$ cat src/rtl/fetch_unit.sv
// Instruction-fetch stage with IF/ID pipeline register and a single-outstanding imem handshake.
// Optional performance counters are built only when FETCH_PERF_CNT_EN is defined.
//
// state | meaning
// FETCH | request outstanding at pcF; accept, stall-buffer or redirect
// HOLD  | word returned during stall is buffered in hold_instr, no request
// DRAIN | wrong-path request still in flight at drain_addr; wait and discard
module fetch_unit #(
   parameter logic [31:0] RESET_PC = 32'h0000_0000
) (
   input  logic        clk,
   input  logic        rst,
   input  logic        stallD,
   input  logic [1:0]  npcOp,
   input  logic [31:0] rsDataD,
   output logic        imem_req,
   output logic [31:0] imem_addr,
   input  logic        imem_ready,
   input  logic [31:0] imem_rdata,
   output logic [31:0] instrD,
   output logic [31:0] pcD,
   output logic [31:0] pcPlus4D,
   output logic        validD,
   output logic [31:0] perfFetchCnt,
   output logic [31:0] perfSquashCnt
);

   localparam logic [1:0] ST_FETCH = 2'd0;
   localparam logic [1:0] ST_HOLD  = 2'd1;
   localparam logic [1:0] ST_DRAIN = 2'd2;

   localparam logic [1:0] NPC_SEQ = 2'b00;
   localparam logic [1:0] NPC_BR  = 2'b01;
   localparam logic [1:0] NPC_J   = 2'b10;

   logic [1:0]  state_q, state_d;
   logic [31:0] pc_f_q, pc_f_d;
   logic [31:0] drain_addr_q, drain_addr_d;
   logic [31:0] hold_instr_q, hold_instr_d;
   logic [31:0] instr_d_q, instr_d_d;
   logic [31:0] pc_d_q, pc_d_d;
   logic        valid_d_q, valid_d_d;

   logic        redirect;
   logic        load_valid;
   logic [31:0] pc_plus4;
   logic [31:0] br_off;
   logic [31:0] target;

   assign pc_plus4 = pc_d_q + 32'd4;
   assign br_off   = {{14{instr_d_q[15]}}, instr_d_q[15:0], 2'b00};
   assign redirect = valid_d_q & ~stallD & (npcOp != NPC_SEQ);

   always_comb begin
      target = rsDataD & ~32'h3;
      case (npcOp)
         NPC_BR:  target = pc_plus4 + br_off;
         NPC_J:   target = {pc_plus4[31:28], instr_d_q[25:0], 2'b00};
         default: target = rsDataD & ~32'h3;
      endcase
   end

   always_comb begin
      state_d      = state_q;
      pc_f_d       = pc_f_q;
      drain_addr_d = drain_addr_q;
      hold_instr_d = hold_instr_q;
      instr_d_d    = instr_d_q;
      pc_d_d       = pc_d_q;
      valid_d_d    = valid_d_q;
      load_valid   = 1'b0;
      imem_req     = 1'b1;
      imem_addr    = pc_f_q;

      case (state_q)
         ST_FETCH: begin
            if (redirect) begin
               pc_f_d    = target;
               instr_d_d = 32'h0;
               valid_d_d = 1'b0;
               if (!imem_ready) begin
                  drain_addr_d = pc_f_q;
                  state_d      = ST_DRAIN;
               end
            end else if (imem_ready && !stallD) begin
               instr_d_d  = imem_rdata;
               pc_d_d     = pc_f_q;
               valid_d_d  = 1'b1;
               load_valid = 1'b1;
               pc_f_d     = pc_f_q + 32'd4;
            end else if (imem_ready) begin
               hold_instr_d = imem_rdata;
               state_d      = ST_HOLD;
            end else if (!stallD) begin
               instr_d_d = 32'h0;
               valid_d_d = 1'b0;
            end
         end
         ST_HOLD: begin
            imem_req = 1'b0;
            if (redirect) begin
               pc_f_d    = target;
               instr_d_d = 32'h0;
               valid_d_d = 1'b0;
               state_d   = ST_FETCH;
            end else if (!stallD) begin
               instr_d_d  = hold_instr_q;
               pc_d_d     = pc_f_q;
               valid_d_d  = 1'b1;
               load_valid = 1'b1;
               pc_f_d     = pc_f_q + 32'd4;
               state_d    = ST_FETCH;
            end
         end
         ST_DRAIN: begin
            imem_addr = drain_addr_q;
            if (!stallD) begin
               instr_d_d = 32'h0;
               valid_d_d = 1'b0;
            end
            if (imem_ready) begin
               state_d = ST_FETCH;
            end
         end
         default: begin
            state_d = ST_FETCH;
         end
      endcase
   end

   always_ff @(posedge clk) begin
      if (rst) begin
         state_q      <= ST_FETCH;
         pc_f_q       <= RESET_PC;
         drain_addr_q <= 32'h0;
         hold_instr_q <= 32'h0;
         instr_d_q    <= 32'h0;
         pc_d_q       <= 32'h0;
         valid_d_q    <= 1'b0;
      end else begin
         state_q      <= state_d;
         pc_f_q       <= pc_f_d;
         drain_addr_q <= drain_addr_d;
         hold_instr_q <= hold_instr_d;
         instr_d_q    <= instr_d_d;
         pc_d_q       <= pc_d_d;
         valid_d_q    <= valid_d_d;
      end
   end

   assign instrD   = instr_d_q;
   assign pcD      = pc_d_q;
   assign pcPlus4D = pc_plus4;
   assign validD   = valid_d_q;

`ifdef FETCH_PERF_CNT_EN
   logic [31:0] perf_fetch_cnt_q, perf_fetch_cnt_d;
   logic [31:0] perf_squash_cnt_q, perf_squash_cnt_d;

   always_comb begin
      perf_fetch_cnt_d  = perf_fetch_cnt_q + {31'd0, load_valid};
      perf_squash_cnt_d = perf_squash_cnt_q + {31'd0, redirect};
   end

   always_ff @(posedge clk) begin
      if (rst) begin
         perf_fetch_cnt_q  <= 32'h0;
         perf_squash_cnt_q <= 32'h0;
      end else begin
         perf_fetch_cnt_q  <= perf_fetch_cnt_d;
         perf_squash_cnt_q <= perf_squash_cnt_d;
      end
   end

   assign perfFetchCnt  = perf_fetch_cnt_q;
   assign perfSquashCnt = perf_squash_cnt_q;
`else
   logic unused_perf;
   assign unused_perf   = load_valid;
   assign perfFetchCnt  = 32'h0;
   assign perfSquashCnt = 32'h0;
`endif

endmodule

$ cat config.mk
export PLATFORM = ihp-sg13g2
export DESIGN_NAME = fetch_unit
export DESIGN_NICKNAME = d
export VERILOG_FILES = /design/src/rtl/fetch_unit.sv
export SDC_FILE = /design/constraint.sdc
export NUM_CORES = 1
export LEC_CHECK = 0
export ABC_AREA = 1
export BUFFER_PORTS_ARGS = -buffer_cell sg13g2_buf_1
export CORE_MARGIN = 20
export CORE_UTILIZATION = 60
export DETAILED_ROUTE_END_ITERATION = 12
export HOLD_SLACK_MARGIN = 0.08
export PLACE_DENSITY = 0.93
export SLEW_MARGIN = 10
export SYNTH_ARGS = -nofsm -noshare
export SYNTH_HDL_FRONTEND = slang
export SYNTH_SLANG_ARGS = --single-unit
$ cat constraint.sdc
create_clock -name clk -period 5 [get_ports clk]
set_input_delay 0.25 -clock clk [delete_from_list [all_inputs] [get_ports clk]]
set_output_delay 0.25 -clock clk [all_outputs]
set_load 0.01 [all_outputs]
Yosys cells after proc, flatten, opt, wreduce, memory -nomap -nowiden --
Index checks and enable logic that the tools add are counted.
Storage, ports and cells: register bits 163
Cells by class: $add $sub $neg 3, equal/unequal tests 15, muxes and demuxes 35, bitwise operators 6, reductions and logical operators 12
Operator list (number):
- 2-to-1 mux 32 bit | 15
- one-hot mux 32 bit (2 select lines) | 3
- one-hot mux 32 bit (3 select lines) | 1
- adder 32 x 3 -> 32 bit (second input constant) | 2
- adder 32 bit | 1
- != test 3 bit (second input constant) | 5
- 2-to-1 mux 2 bit | 7
- != test 2 bit (second input constant) | 5
- AND reduction 5 bit | 2
- AND reduction 3 bit | 3
- 2-to-1 mux 1 bit | 7
- one-hot mux 2 bit (3 select lines) | 1
- == test 2 x 1 -> 1 bit (second input constant) | 2
- == test 2 bit (second input constant) | 2
- != test 4 bit (second input constant) | 1
- inverter 1 bit | 4
- AND reduction 4 bit | 1
- nonzero test 2 bit | 2
- one-hot mux 1 bit (3 select lines) | 1
- nonzero test 3 bit | 1
- AND 1 bit | 2
- logical NOT 2 bit | 1
- logical AND 1 bit | 1
- logical NOT 1 bit | 1

Depth between registers and ports, before layout --
Gate-level depths: netlist of run 1.
depth after elaboration 5, mapped depth 35, mapped depth without buffers 34

Worst setup path after synthesis of run 1 --
Ideal clock, no wire load.
path type reg2reg, from register pc_d_q[2] (netlist: pcD[2]), to register pc_f_q[31], arrival 2982 ps, setup slack 1894 ps, stages on the path, launching flop included 27, clock period less this slack 3106 ps, cells stage by stage dfrbpq_1 -> nand3_1 -> buf_4 -> nor3_2 -> nand4_1 -> nor3_2 -> nand4_1 -> buf_2 -> nor3_2 -> nand3_1 -> nor2_2 -> nand2_2 -> nor3_2 -> nand3_1 -> nor2_2 -> nand3_1 -> nor2b_2 -> xor2_1 -> xnor2_1 -> nand3_1 -> nand3_1 -> nand2_1 -> nand2_1 -> nand3_1 -> nand2_1 -> nand2_2 -> a21oi_2
Between the ends: cells in the longest elaborated chain, start to end 5, elaborated cells between the ends (all ways) 6, those cells by class 2 x add/sub; 4 x mux
RTL lines:
- start, declared | RTL line 41 | logic [31:0] pc_d_q, pc_d_d;
- start signal, assigned | RTL line 146 | pc_d_q <= pc_d_d;
- adder 32 x 3 -> 32 bit * | RTL line 50 | assign pc_plus4 = pc_d_q + 32'd4;
- net pcPlus4D[29] | RTL line 22 | output logic [31:0] pcPlus4D,
- adder 32 bit * | RTL line 57 | NPC_BR: target = pc_plus4 + br_off;
- one-hot mux 32 bit (2 select lines) * | RTL line 56 | case (npcOp)
- 2-to-1 mux 32 bit (on tied branches) | RTL line 101, 77
- one-hot mux 32 bit (2 select lines) * | RTL line 75 | case (state_q)
- end signal, assigned | RTL line 142 | pc_f_q <= pc_f_d;
- end, declared | RTL line 37 | logic [31:0] pc_f_q, pc_f_d;
The timed path passes the listed nets; every way through them passes the cells marked *. A chain may end at the register's enable or synchronous reset.

Worst setup path after layout of run 1 --
from register pc_d_q[2] (netlist: pcD[2]), to output pcPlus4D[31]
Between the ends: cells in the longest elaborated chain, start to end 1
RTL lines (RTL line):
- adder 32 x 3 -> 32 bit | 50
- end, declared | 22
No other way between the ends.

==> flow_metrics.py, run 1 <==
metrics = {
    "timing": {
        "setup_total_negative_slack_ns": 0,
        "finalSetupViolCount": 0,
        "layout_setup_ws_ns": 0.8747,
        "worst_slew_margin_relative_to_its_limit_pct": 83.00,
        "finalWorstPathRequiredPeriod_ns": 4.125,
        "tightest_slew_ns": 0.4262,
        "timing_max_transition_violations_final": 0,
        "hold_viol_final": 0,
        "fanout_violations": 1,
        "skew_ns": 0.009058,
        "fmaxAchievable_mhz": 242.4,
        "holdWs_ns": 0.1024,
        "timing.final.crit_share_pct": 82.51,
        "grt_setup_unrepaired": "false",
    },
    "worst_setup_path": {
        "timing.critical_path.slowest_cell_delay_ns": 0.35,
        "cp_cell_sequence": "nand3_1 -> nor3_2 -> nand4_1 -> nor3_2 -> nand4_1 -> nor3_2 -> nand3_1 -> nor2_2 -> nand2_2 -> nor3_2 -> nand3_1 -> nor2_2 -> nand3_1 -> nor2b_2 -> nand2_1 -> nor2_1 -> xor2_1 -> buf_1",
        "endpoint_required_time_on_the_critical_path_ns": 4.75,
        "crit_path_top_delay_cell": "nand4_1",
        "worstPathBufferInverterCount": 1,
        "worstPathMaxFanout": 6,
        "crit_family": "simple AND/OR/NAND/NOR gates",
        "worst-setup-path-type": "reg2out",
        "arrival_ns": 3.88,
        "crit_path_start_kind": "register",
        "cp-end-kind": "output pin",
    },
    "detailed_routing": {
        "remaining_drc_errors": 0,
        "metal3WireLength_um": 19630,
        "metal2_length_um": 23670,
        "via_count": 11020,
        "route.final.wire_length_um": 47040,
        "vias_per_cell": 5.639,
        "detail_route.wl_per_cell_um": 24.07,
        "drt_pre_antenna_iters": 5,
        "initialDrtViolationCount": 732,
        "total_length_of_routed_metal4_wires_um": 3711,
        "final_antenna_net_count": 0,
    },
    "floorplanning": {
        "die_width_um": 218.4,
        "chipHeight_um": 218.4,
        "taps": 0,
        "core.rowCount": 46,
        "starting_density_of_the_core_pct": 61.69,
        "floorplan.io_pins": 264,
        "die_area_mm2": 0.04771,
        "core_mm2": 0.03096,
    },
    "placement": {
        "post_dp_hpwl_um": 38190,
        "placed_cells": 1895,
        "globalplace.congestion": 0.5586,
        "place.port_buffers": 197,
        "detailedPlace.worstSlack_ns": 0.9796,
    },
    "run_status": {
        "status": "complete, but fails checks",
        "violated_checks": "max-fanout violations",
    },
    "pwr": {
        "p_switching_w": 0.0007751,
        "irDropWorstVdd_mv": 3.816,
        "p_clk_share_pct": 37.2,
        "power-per-cell-area_mw_per_mm2": 159.3,
        "power_switching_share_pct": 20.74,
        "relative_contribution_of_sequential_cells_to_total_power_pct": 51.3,
        "share_comb_of_total_power_pct": 11.4,
        "leakagePower_nw": 596.0,
        "power.internal_w": 0.002962,
    },
    "final_layout": {
        "relative_area_change_from_synthesis_to_final_layout_pct": 22.82,
        "drive_gt1_share_pct": 3.480,
        "final_util_pct": 75.77,
        "filler_cell_count": 1402,
        "final_cell_count_no_fill": 1954,
        "antennaDiodeCount": 0,
        "design.final.nets": 2023,
    },
    "clock_tree": {
        "worstSkewPairLatency_ns": 0.37,
        "cts-buffers-inserted": 49,
        "h-tree-depth": 5,
        "cts.sinks": 163,
        "tritoncts": "done",
        "cts_hold_buf": 6,
        "ctsRootBufferMaster": "buf_8",
        "path_clk_slew_ns": 0.02,
        "ctsLongestPathBuffers": 3,
        "cts_resized": 0,
        "cts_setup_buffers": 0,
    },
    "synth": {
        "synth_area_mm2": 0.01910,
        "yosys.cell_types.count": 30,
        "sequential_cell_area_fraction_in_the_yosys_report_pct": 41.80,
        "postSynthCellCount": 1517,
        "synth_area_per_cell_um2": 12.59,
        "synthesized_flop_and_latch_total": 163,
        "synth-warning-count": 1,
    },
    "min_path": {
        "hold_path_class": "in2reg",
    },
    "global_route": {
        "grt.total_usage_pct": 12.91,
        "number_of_global_route_vias_before_repair": 10570,
        "initial_antenna_violation_count": 0,
        "largest_net_degree_at_the_start_of_global_routing": 17,
        "grt_pass1_wl_um": 71900,
        "gr-total-overflow": 0,
    },
    "flow_run": {
        "drv_cap": 0,
    },
}
stage by stage:
step / total power [W] / instance area [um^2]
after floorplan: 0.002201 / 20740
after global placement: 0.002321 / 21830
after detailed placement: 0.002342 / 21830
after CTS: 0.003736 / 23450
after global routing: 0.003864 / 23460
final: 0.003737 / 23460
layout by cell type, fill, tap and decap left out, drive strengths merged:
master / n
nand3b: 7
and3: 1
xnor2: 37
nor3: 12
dlygate4sd3: 7
nand2: 231
xor2: 4
buf: 358
and2: 14
a221oi: 5
nand4: 17
a21oi: 210
nand2b: 24
or2: 1
tiehi: 163
o21ai: 210
nand3: 67
nor2: 116
inv: 194
nor2b: 43
tielo: 64
dfrbpq: 163
a21o: 2
a22oi: 4
metal layers:
layer	vias to the layer above	part of all wire [%]	GRT usage, %
Metal2	4893	50	33.28
Metal1	5619	-	-
Metal5	-	0.060	0
Metal3	502	42	18.89
Metal4	4	7.9	1.227
kinds of logic after synthesis:
| logic type | count (synthesis) | share of synthesized area, % |
|---|---|---|
| xor gates and xnor gates | 41 | 3.116 |
| buffers and inverters | 347 | 11.46 |
| other | 2 | 0.07599 |
| and+or+nand+nor | 533 | 22.83 |
| AOI/OAI and AO/OA | 431 | 20.72 |
| DFF | 163 | 41.80 |
power groups by stage:
| stage | Clock (W) | Combinational [W] | Sequential, W |
|---|---|---|---|
| 2_1_floorplan | 0 | 0.000277 | 0.00192 |
| 3_3_place_gp | 0 | 0.000393 | 0.00193 |
| 3_5_place_dp | 0 | 0.000409 | 0.00193 |
| 4_1_cts | 0.00140 | 0.000417 | 0.00192 |
| 5_1_grt | 0.00146 | 0.000475 | 0.00192 |
| 6_report | 0.00139 | 0.000428 | 0.00192 |
synth_stat cells, drive strengths merged:
master	count	area, um^2
a21o	2	25.40
nor2b	43	393.7
buf	156	1150
dfrbpq	163	7985
nand3b	7	88.91
tielo	1	7.258
nor2	116	860.0
nand2b	24	217.7
nand3	67	607.8
and2	14	127.0
or2	1	9.072
tiehi	1	7.258
a21oi	210	1911
nand2	231	1691
a221oi	5	72.58
and3	1	12.70
a22oi	4	43.39
xnor2	37	537.1
o21ai	210	1905
nor3	12	166.9
nand4	17	185.1
inv	191	1040
xor2	4	58.06
flip-flops by register name (all words and copies together) (netlist names):
signal        cells
pc_f_q           32
hold_instr_q     32
instrD           32
validD            1
drain_addr_q     32
pcD              32
state_q           2
worst register-to-register path, stage delays in order (launching register included):
cell      delay, ns
dfrbpq_1       0.24
nand3_1        0.25
nor3_2         0.18
nand4_1        0.35
nor3_2         0.28
nand4_1        0.31
nor3_2         0.22
nand3_1        0.19
nor2_2         0.14
nand2_2        0.09
nor3_2         0.14
nand3_1        0.19
nor2_2         0.12
nand3_1        0.18
nor2b_2        0.10
xor2_1         0.21
xnor2_1        0.19
nand3_1        0.17
nand3_1        0.08
nand2_1        0.06
nand2_1        0.04
nand3_1        0.07
nand2_1        0.07
nand2_2        0.06
a21oi_2        0.05
final timing paths:
check	start	to	slack, ns	cells after the start
worst max-delay path	pcD[2]$_SDFFE_PP0P_	pcPlus4D[31]	0.87	18
worst max register to register	pcD[2]$_SDFFE_PP0P_	pc_f_q[31]$_SDFFE_PP0P_	0.90	24
worst min register to register	drain_addr_q[22]$_SDFFE_PP0P_	drain_addr_q[22]$_SDFFE_PP0P_	0.29	2
worst min-delay path	imem_rdata[11]	hold_instr_q[11]$_SDFFE_PP0P_	0.10	3
cell type report:
| type | instances | area [um^2] | share of cell area (%) |
|---|---|---|---|
| timing repair buffer | 316 | 2357 | 10.05 |
| multi-input combinational | 1005 | 8912 | 37.99 |
| clock buffer | 49 | 1504 | 6.411 |
| inverter | 191 | 1040 | 4.431 |
| clock inverter | 3 | 16.33 | 0.06960 |
| tie | 227 | 1647 | 7.022 |
| sequential | 163 | 7985 | 34.03 |
No activity file was read; power rests on OpenSTA's default activity.
==> inputs of run 2 (changes only) <==
--- a/config.mk
+++ b/config.mk
@@ -8,10 +8,10 @@
 export ABC_AREA = 1
 export BUFFER_PORTS_ARGS = -buffer_cell sg13g2_buf_1
 export CORE_MARGIN = 20
-export CORE_UTILIZATION = 60
+export CORE_UTILIZATION = 51
 export DETAILED_ROUTE_END_ITERATION = 12
 export HOLD_SLACK_MARGIN = 0.08
-export PLACE_DENSITY = 0.93
+export PLACE_DENSITY = 0.84
 export SLEW_MARGIN = 10
 export SYNTH_ARGS = -nofsm -noshare
 export SYNTH_HDL_FRONTEND = slang
==> constraint.sdc (replaced) <==
create_clock -name clk -period 3.63 [get_ports clk]
set_input_delay 0.1815 -clock clk [delete_from_list [all_inputs] [get_ports clk]]
set_output_delay 0.1815 -clock clk [all_outputs]
set_load 0.01 [all_outputs]
==> flow_metrics.py, run 2 (synthesized netlist as in run 1, its figures left out) <==
metrics = {
    "clock_tree": {
        "path_clk_slew_ns": 0.03,
        "worstSkewPairLatency_ns": 0.37,
        "cts-buffers-inserted": 49,
        "ctsLongestPathBuffers": 3,
        "cts.sinks": 163,
        "ctsRootBufferMaster": "buf_8",
        "h-tree-depth": 5,
        "tritoncts": "done",
    },
    "detailed_routing": {
        "initialDrtViolationCount": 702,
        "vias_per_cell": 5.490,
        "via_count": 11190,
        "final_antenna_net_count": 0,
        "remaining_drc_errors": 0,
        "detail_route.wl_per_cell_um": 23.54,
        "route.final.wire_length_um": 47970,
        "drt_pre_antenna_iters": 5,
    },
    "worst_setup_path": {
        "worstRegToRegCells": 27,
        "crit_family": "simple AND/OR/NAND/NOR gates",
        "arrival_ns": 3.78,
        "worstPathBufferInverterCount": 10,
        "endpoint_required_time_on_the_critical_path_ns": 3.88,
        "r2r_setup_slack_ns": 0.10,
        "critical_path.reg2reg.endpoint": "pc_f_q[25]$_SDFFE_PP0P_",
        "cp_num_cells": 27,
        "crit_path_top_delay_cell": "xnor2_1",
        "r2r-start": "pcD[4]$_SDFFE_PP0P_",
        "crit_top_cell": "buf_1",
        "worst-setup-path-type": "reg2reg",
        "worstPathMaxFanout": 5,
        "crit_path_start_kind": "register",
        "cp-end-kind": "register",
        "timing.critical_path.slowest_cell_delay_ns": 0.20,
    },
    "timing": {
        "fmaxAchievable_mhz": 283.4,
        "finalSetupViolCount": 0,
        "skew_ns": 0.009327,
        "layout_setup_ws_ns": 0.1017,
        "fanout_violations": 1,
        "timing.final.crit_share_pct": 97.20,
        "holdWs_ns": 0.1445,
        "timing_max_transition_violations_final": 0,
        "worst_slew_margin_relative_to_its_limit_pct": 84.69,
        "finalWorstPathRequiredPeriod_ns": 3.528,
        "tightest_slew_ns": 0.3839,
        "hold_viol_final": 0,
    },
    "global_route": {
        "grt_pass1_wl_um": 71940,
        "initial_antenna_violation_count": 0,
        "number_of_global_route_vias_before_repair": 10640,
        "gr-total-overflow": 0,
        "grt.total_usage_pct": 11.24,
        "largest_net_degree_at_the_start_of_global_routing": 17,
    },
    "placement": {
        "place.port_buffers": 197,
        "globalplace.congestion": 0.5337,
        "placed_cells": 1901,
        "post_dp_hpwl_um": 38040,
        "placed_cell_area_mm2": 0.02187,
        "detailedPlace.worstSlack_ns": 0.1836,
    },
    "pwr": {
        "power-per-cell-area_mw_per_mm2": 212.9,
        "total_power_w": 0.005190,
        "irDropWorstVdd_mv": 4.749,
        "leakagePower_nw": 882.2,
    },
    "floorplanning": {
        "taps": 0,
        "core_mm2": 0.03647,
        "starting_density_of_the_core_pct": 52.38,
        "floorplan.io_pins": 264,
        "chipHeight_um": 233.5,
        "die_width_um": 233.5,
        "die_area_mm2": 0.05454,
        "core.rowCount": 50,
    },
    "final_layout": {
        "filler_cell_count": 1861,
        "final_design_area_no_fill_mm2": 0.02437,
        "antennaDiodeCount": 0,
        "design.final.nets": 2107,
        "final_common_cell": "buf_1",
        "final_cell_count_no_fill": 2038,
        "regArea_mm2": 0.007992,
        "drive_gt1_share_pct": 4.318,
        "relative_area_change_from_synthesis_to_final_layout_pct": 27.59,
        "multiInputGateArea_mm2": 0.008949,
        "layout_common_cells": "361 x buf_1, 223 x nand2_1, 210 x o21ai_1",
    },
    "run_status": {
        "status": "complete, but fails checks",
        "violated_checks": "max-fanout violations",
    },
    "min_path": {
        "whs_endpoint": "pc_f_q[28]$_SDFFE_PP0P_",
        "hold_path_class": "in2reg",
        "min-delay-start": "rsDataD[28]",
        "hold_path_depth": 5,
    },
    "flow_run": {
        "drv_cap": 0,
    },
}
## run 2: power by group
part,internal (W),switching [W]
combinational,0.000221,0.000407
clock,0.00131,0.000614
sequential,0.00258,0.0000601
## run 2: cell type report
class / count / share of cell area, %
multi-input cells: 1005 / 36.72
flip-flops and latches: 163 / 32.79
repair buffers: 400 / 13.21
tie cells: 227 / 6.759
clock buffers: 49 / 6.171
inverters: 191 / 4.281
clock inverters: 3 / 0.06700
## run 2: what timing repair did
item,CTS,global route
resized for setup,0,18
setup buffers,0,52
endpoints found under the hold margin,37,0
hold buffers,34,0
endpoints found under the setup margin,0,9
## run 2: routing by layer
layer,up-vias,GRT usage [%],wire [um]
Metal5,-,0,5
Metal4,4,0.7930,3022
Metal2,4958,29.24,25210
Metal1,5780,-,-
Metal3,446,16.45,19730
## run 2: worst register-to-register path: stages (launching register included)
cell      delay (ns)
dfrbpq_2        0.19
nand3_1         0.19
nor3_2          0.17
nand4_1         0.11
buf_2           0.13
nor3_2          0.12
nand4_1         0.19
nor3_2          0.15
nand3_1         0.18
nor2_2          0.13
nand2_2         0.09
nor3_2          0.14
nand3_1         0.19
xnor2_1         0.20
xnor2_1         0.19
buf_1           0.10
buf_1           0.07
buf_1           0.06
buf_1           0.07
buf_1           0.08
buf_1           0.07
buf_1           0.06
buf_1           0.06
buf_1           0.06
o21ai_1         0.12
nand4_1         0.15
nand3_1         0.08
a21oi_1         0.08
## run 2: how the worst max path moves through the flow
stage	startpoint	to	slack, ns
2_1_floorplan	pcD[2]$_SDFFE_PP0P_	pc_f_q[31]$_SDFFE_PP0P_	0.52
3_3_place_gp	pcD[2]$_SDFFE_PP0P_	pc_f_q[31]$_SDFFE_PP0P_	0.32
3_5_place_dp	pc_f_q[4]$_SDFFE_PP0P_	pc_f_q[31]$_SDFFE_PP0P_	0.18
4_1_cts	pc_f_q[4]$_SDFFE_PP0P_	pc_f_q[31]$_SDFFE_PP0P_	0.14
5_1_grt	pcD[2]$_SDFFE_PP0P_	pc_f_q[25]$_SDFFE_PP0P_	-0.16
6_report	pcD[4]$_SDFFE_PP0P_	pc_f_q[25]$_SDFFE_PP0P_	0.10
## run 2: metrics by stage
stage	utilization [%]	TNS, ns
CTS	65.67	0
floorplan	-	0
global placement	59.98	0
finish	66.83	0
detailed placement	59.98	0
global route	66.83	-0.7997
==> inputs of run 3 (changes only) <==
--- a/config.mk
+++ b/config.mk
@@ -7,8 +7,10 @@
 export LEC_CHECK = 0
 export ABC_AREA = 1
 export BUFFER_PORTS_ARGS = -buffer_cell sg13g2_buf_1
+export CELL_PAD_IN_SITES_DETAIL_PLACEMENT = 1
+export CELL_PAD_IN_SITES_GLOBAL_PLACEMENT = 1
 export CORE_MARGIN = 20
-export CORE_UTILIZATION = 51
+export CORE_UTILIZATION = 38
 export DETAILED_ROUTE_END_ITERATION = 12
 export HOLD_SLACK_MARGIN = 0.08
 export PLACE_DENSITY = 0.84
==> flow_metrics.py, run 3 (synthesized netlist as in run 1, its figures left out) <==
metrics = {
    "worst_setup_path": {
        "crit_path_start_kind": "register",
        "crit_path_top_delay_cell": "dfrbpq_2",
        "r2r-start": "pc_f_q[3]$_SDFFE_PP0P_",
        "worstPathMaxFanout": 5,
        "worst-setup-path-type": "reg2reg",
        "timing.critical_path.slowest_cell_delay_ns": 0.21,
        "setup.worst_path.start": "pc_f_q[3]$_SDFFE_PP0P_",
        "r2r_setup_slack_ns": 0.33,
        "crit_top_cell": "inv_1",
        "endpoint_required_time_on_the_critical_path_ns": 3.88,
        "arrival_ns": 3.55,
        "cp-end-kind": "register",
    },
    "timing": {
        "grt_setup_unrepaired": "true",
        "hold_viol_final": 0,
        "skew_ns": 0.006476,
        "setup_total_negative_slack_ns": 0,
        "finalWorstPathRequiredPeriod_ns": 3.301,
        "worst_slew_margin_relative_to_its_limit_pct": 82.59,
        "fanout_violations": 1,
        "tightest_slew_ns": 0.4365,
        "finalSetupViolCount": 0,
        "timing.final.crit_share_pct": 90.95,
        "timing_max_transition_violations_final": 0,
        "fmaxAchievable_mhz": 302.9,
    },
    "placement": {
        "placed_cell_area_mm2": 0.02192,
        "globalplace.congestion": 0.5340,
        "placed_cells": 1908,
        "place.port_buffers": 197,
        "post_dp_hpwl_um": 42990,
    },
    "pwr": {
        "share_comb_of_total_power_pct": 12.0,
        "total_power_w": 0.005186,
        "p_clk_share_pct": 37.1,
        "leakagePower_nw": 1444,
        "power.internal_w": 0.004098,
        "irDropWorstVdd_mv": 5.723,
        "relative_contribution_of_sequential_cells_to_total_power_pct": 50.9,
        "power-per-cell-area_mw_per_mm2": 214.8,
        "p_switching_w": 0.001087,
        "power_switching_share_pct": 20.95,
    },
    "detailed_routing": {
        "detail_route.wl_per_cell_um": 25.92,
        "route.final.wire_length_um": 52020,
        "remaining_drc_errors": 0,
        "initialDrtViolationCount": 547,
        "drt_pre_antenna_iters": 4,
        "vias_per_cell": 5.398,
        "final_antenna_net_count": 0,
        "via_count": 10830,
    },
    "global_route": {
        "grt.total_usage_pct": 9.715,
        "grt_pass1_wl_um": 78590,
        "gr-total-overflow": 0,
        "initial_antenna_violation_count": 0,
        "number_of_global_route_vias_before_repair": 11200,
        "largest_net_degree_at_the_start_of_global_routing": 17,
    },
    "floorplanning": {
        "floorplan.io_pins": 264,
        "core_mm2": 0.04904,
        "starting_density_of_the_core_pct": 38.95,
        "core.rowCount": 58,
        "die_width_um": 264.2,
        "die_area_mm2": 0.06980,
        "taps": 0,
        "chipHeight_um": 264.2,
    },
    "final_layout": {
        "final_common_cell": "buf_1",
        "final_cell_count_no_fill": 2007,
        "relative_area_change_from_synthesis_to_final_layout_pct": 26.40,
        "final_design_area_no_fill_mm2": 0.02414,
        "drive_gt1_share_pct": 4.285,
        "design.final.nets": 2076,
        "antennaDiodeCount": 0,
        "layout_common_cells": "333 x buf_1, 223 x nand2_1, 210 x o21ai_1",
    },
    "clock_tree": {
        "path_clk_slew_ns": 0.03,
        "ctsRootBufferMaster": "buf_8",
        "cts.sinks": 163,
        "ctsLongestPathBuffers": 3,
        "tritoncts": "done",
        "h-tree-depth": 5,
        "cts-buffers-inserted": 49,
        "worstSkewPairLatency_ns": 0.37,
    },
    "run_status": {
        "status": "complete, but fails checks",
        "violated_checks": "max-fanout violations",
    },
    "min_path": {
        "min-delay-start": "rsDataD[2]",
        "hold_path_class": "in2reg",
    },
    "flow_run": {
        "drv_cap": 0,
    },
}
[run 3: per-layer routing]
layer   share of wire (%)  vias up  GRT usage (%)  wire length [um]
Metal1                  -     5741              -                 -
Metal3                 42      185          14.87             21990
Metal5                  0        -              0                 0
Metal4                2.4        0         0.1058              1239
Metal2                 55     4907          24.96             28780
[run 3: area by class of cell]
class | instances | area, um^2
tie cells | 227 | 1647
flip-flops and latches | 163 | 7989
inverters | 191 | 1040
repair buffers | 369 | 2988
clock inverters | 3 | 16.33
clock buffers | 49 | 1504
multi-input cells | 1005 | 8960
fillers | 3701 | 24900
[run 3: worst max-delay path: cells and delay by family, from the launching register on]
kind	cells	cell delay [ns]
buf+inv	8	0.45
flops	1	0.21
simple gates	23	2.25
xor+xnor	1	0.10
compound gates	2	0.15
[run 3: path summary, 6_finish.rpt]
kind | end | depth (start not counted)
max | pc_f_q[31]$_SDFFE_PP0P_ | 34
min reg2reg | drain_addr_q[19]$_SDFFE_PP0P_ | 2
min | pc_f_q[2]$_SDFFE_PP0P_ | 4
max reg2reg | pc_f_q[31]$_SDFFE_PP0P_ | 34
[run 3: power groups by stage]
stage	registers, W	logic, W	clock network [W]
floorplan	0.00265	0.000382	0
global placement	0.00266	0.000569	0
detailed placement	0.00266	0.000589	0
CTS	0.00264	0.000615	0.00195
global route	0.00265	0.000700	0.00203
finish	0.00264	0.000620	0.00193
[run 3: what timing repair did]
action                                 CTS  global route
endpoints found under the hold margin   35             0
setup endpoints to repair                0            11
hold buffers                            33             0
gates resized for setup                  0            16
setup buffers                            0            14
[run 3: through the flow]
step           utilization, %  hold WS, ns  worst slack [ns]
2_1_floorplan               -       0.2660            0.5239
3_3_place_gp            44.70       0.2747            0.2247
3_5_place_dp            44.70       0.2787           0.08176
4_1_cts                 48.90      0.08279           0.07576
5_1_grt                 49.23      0.09288          -0.04234
6_report                49.23       0.1031            0.3285
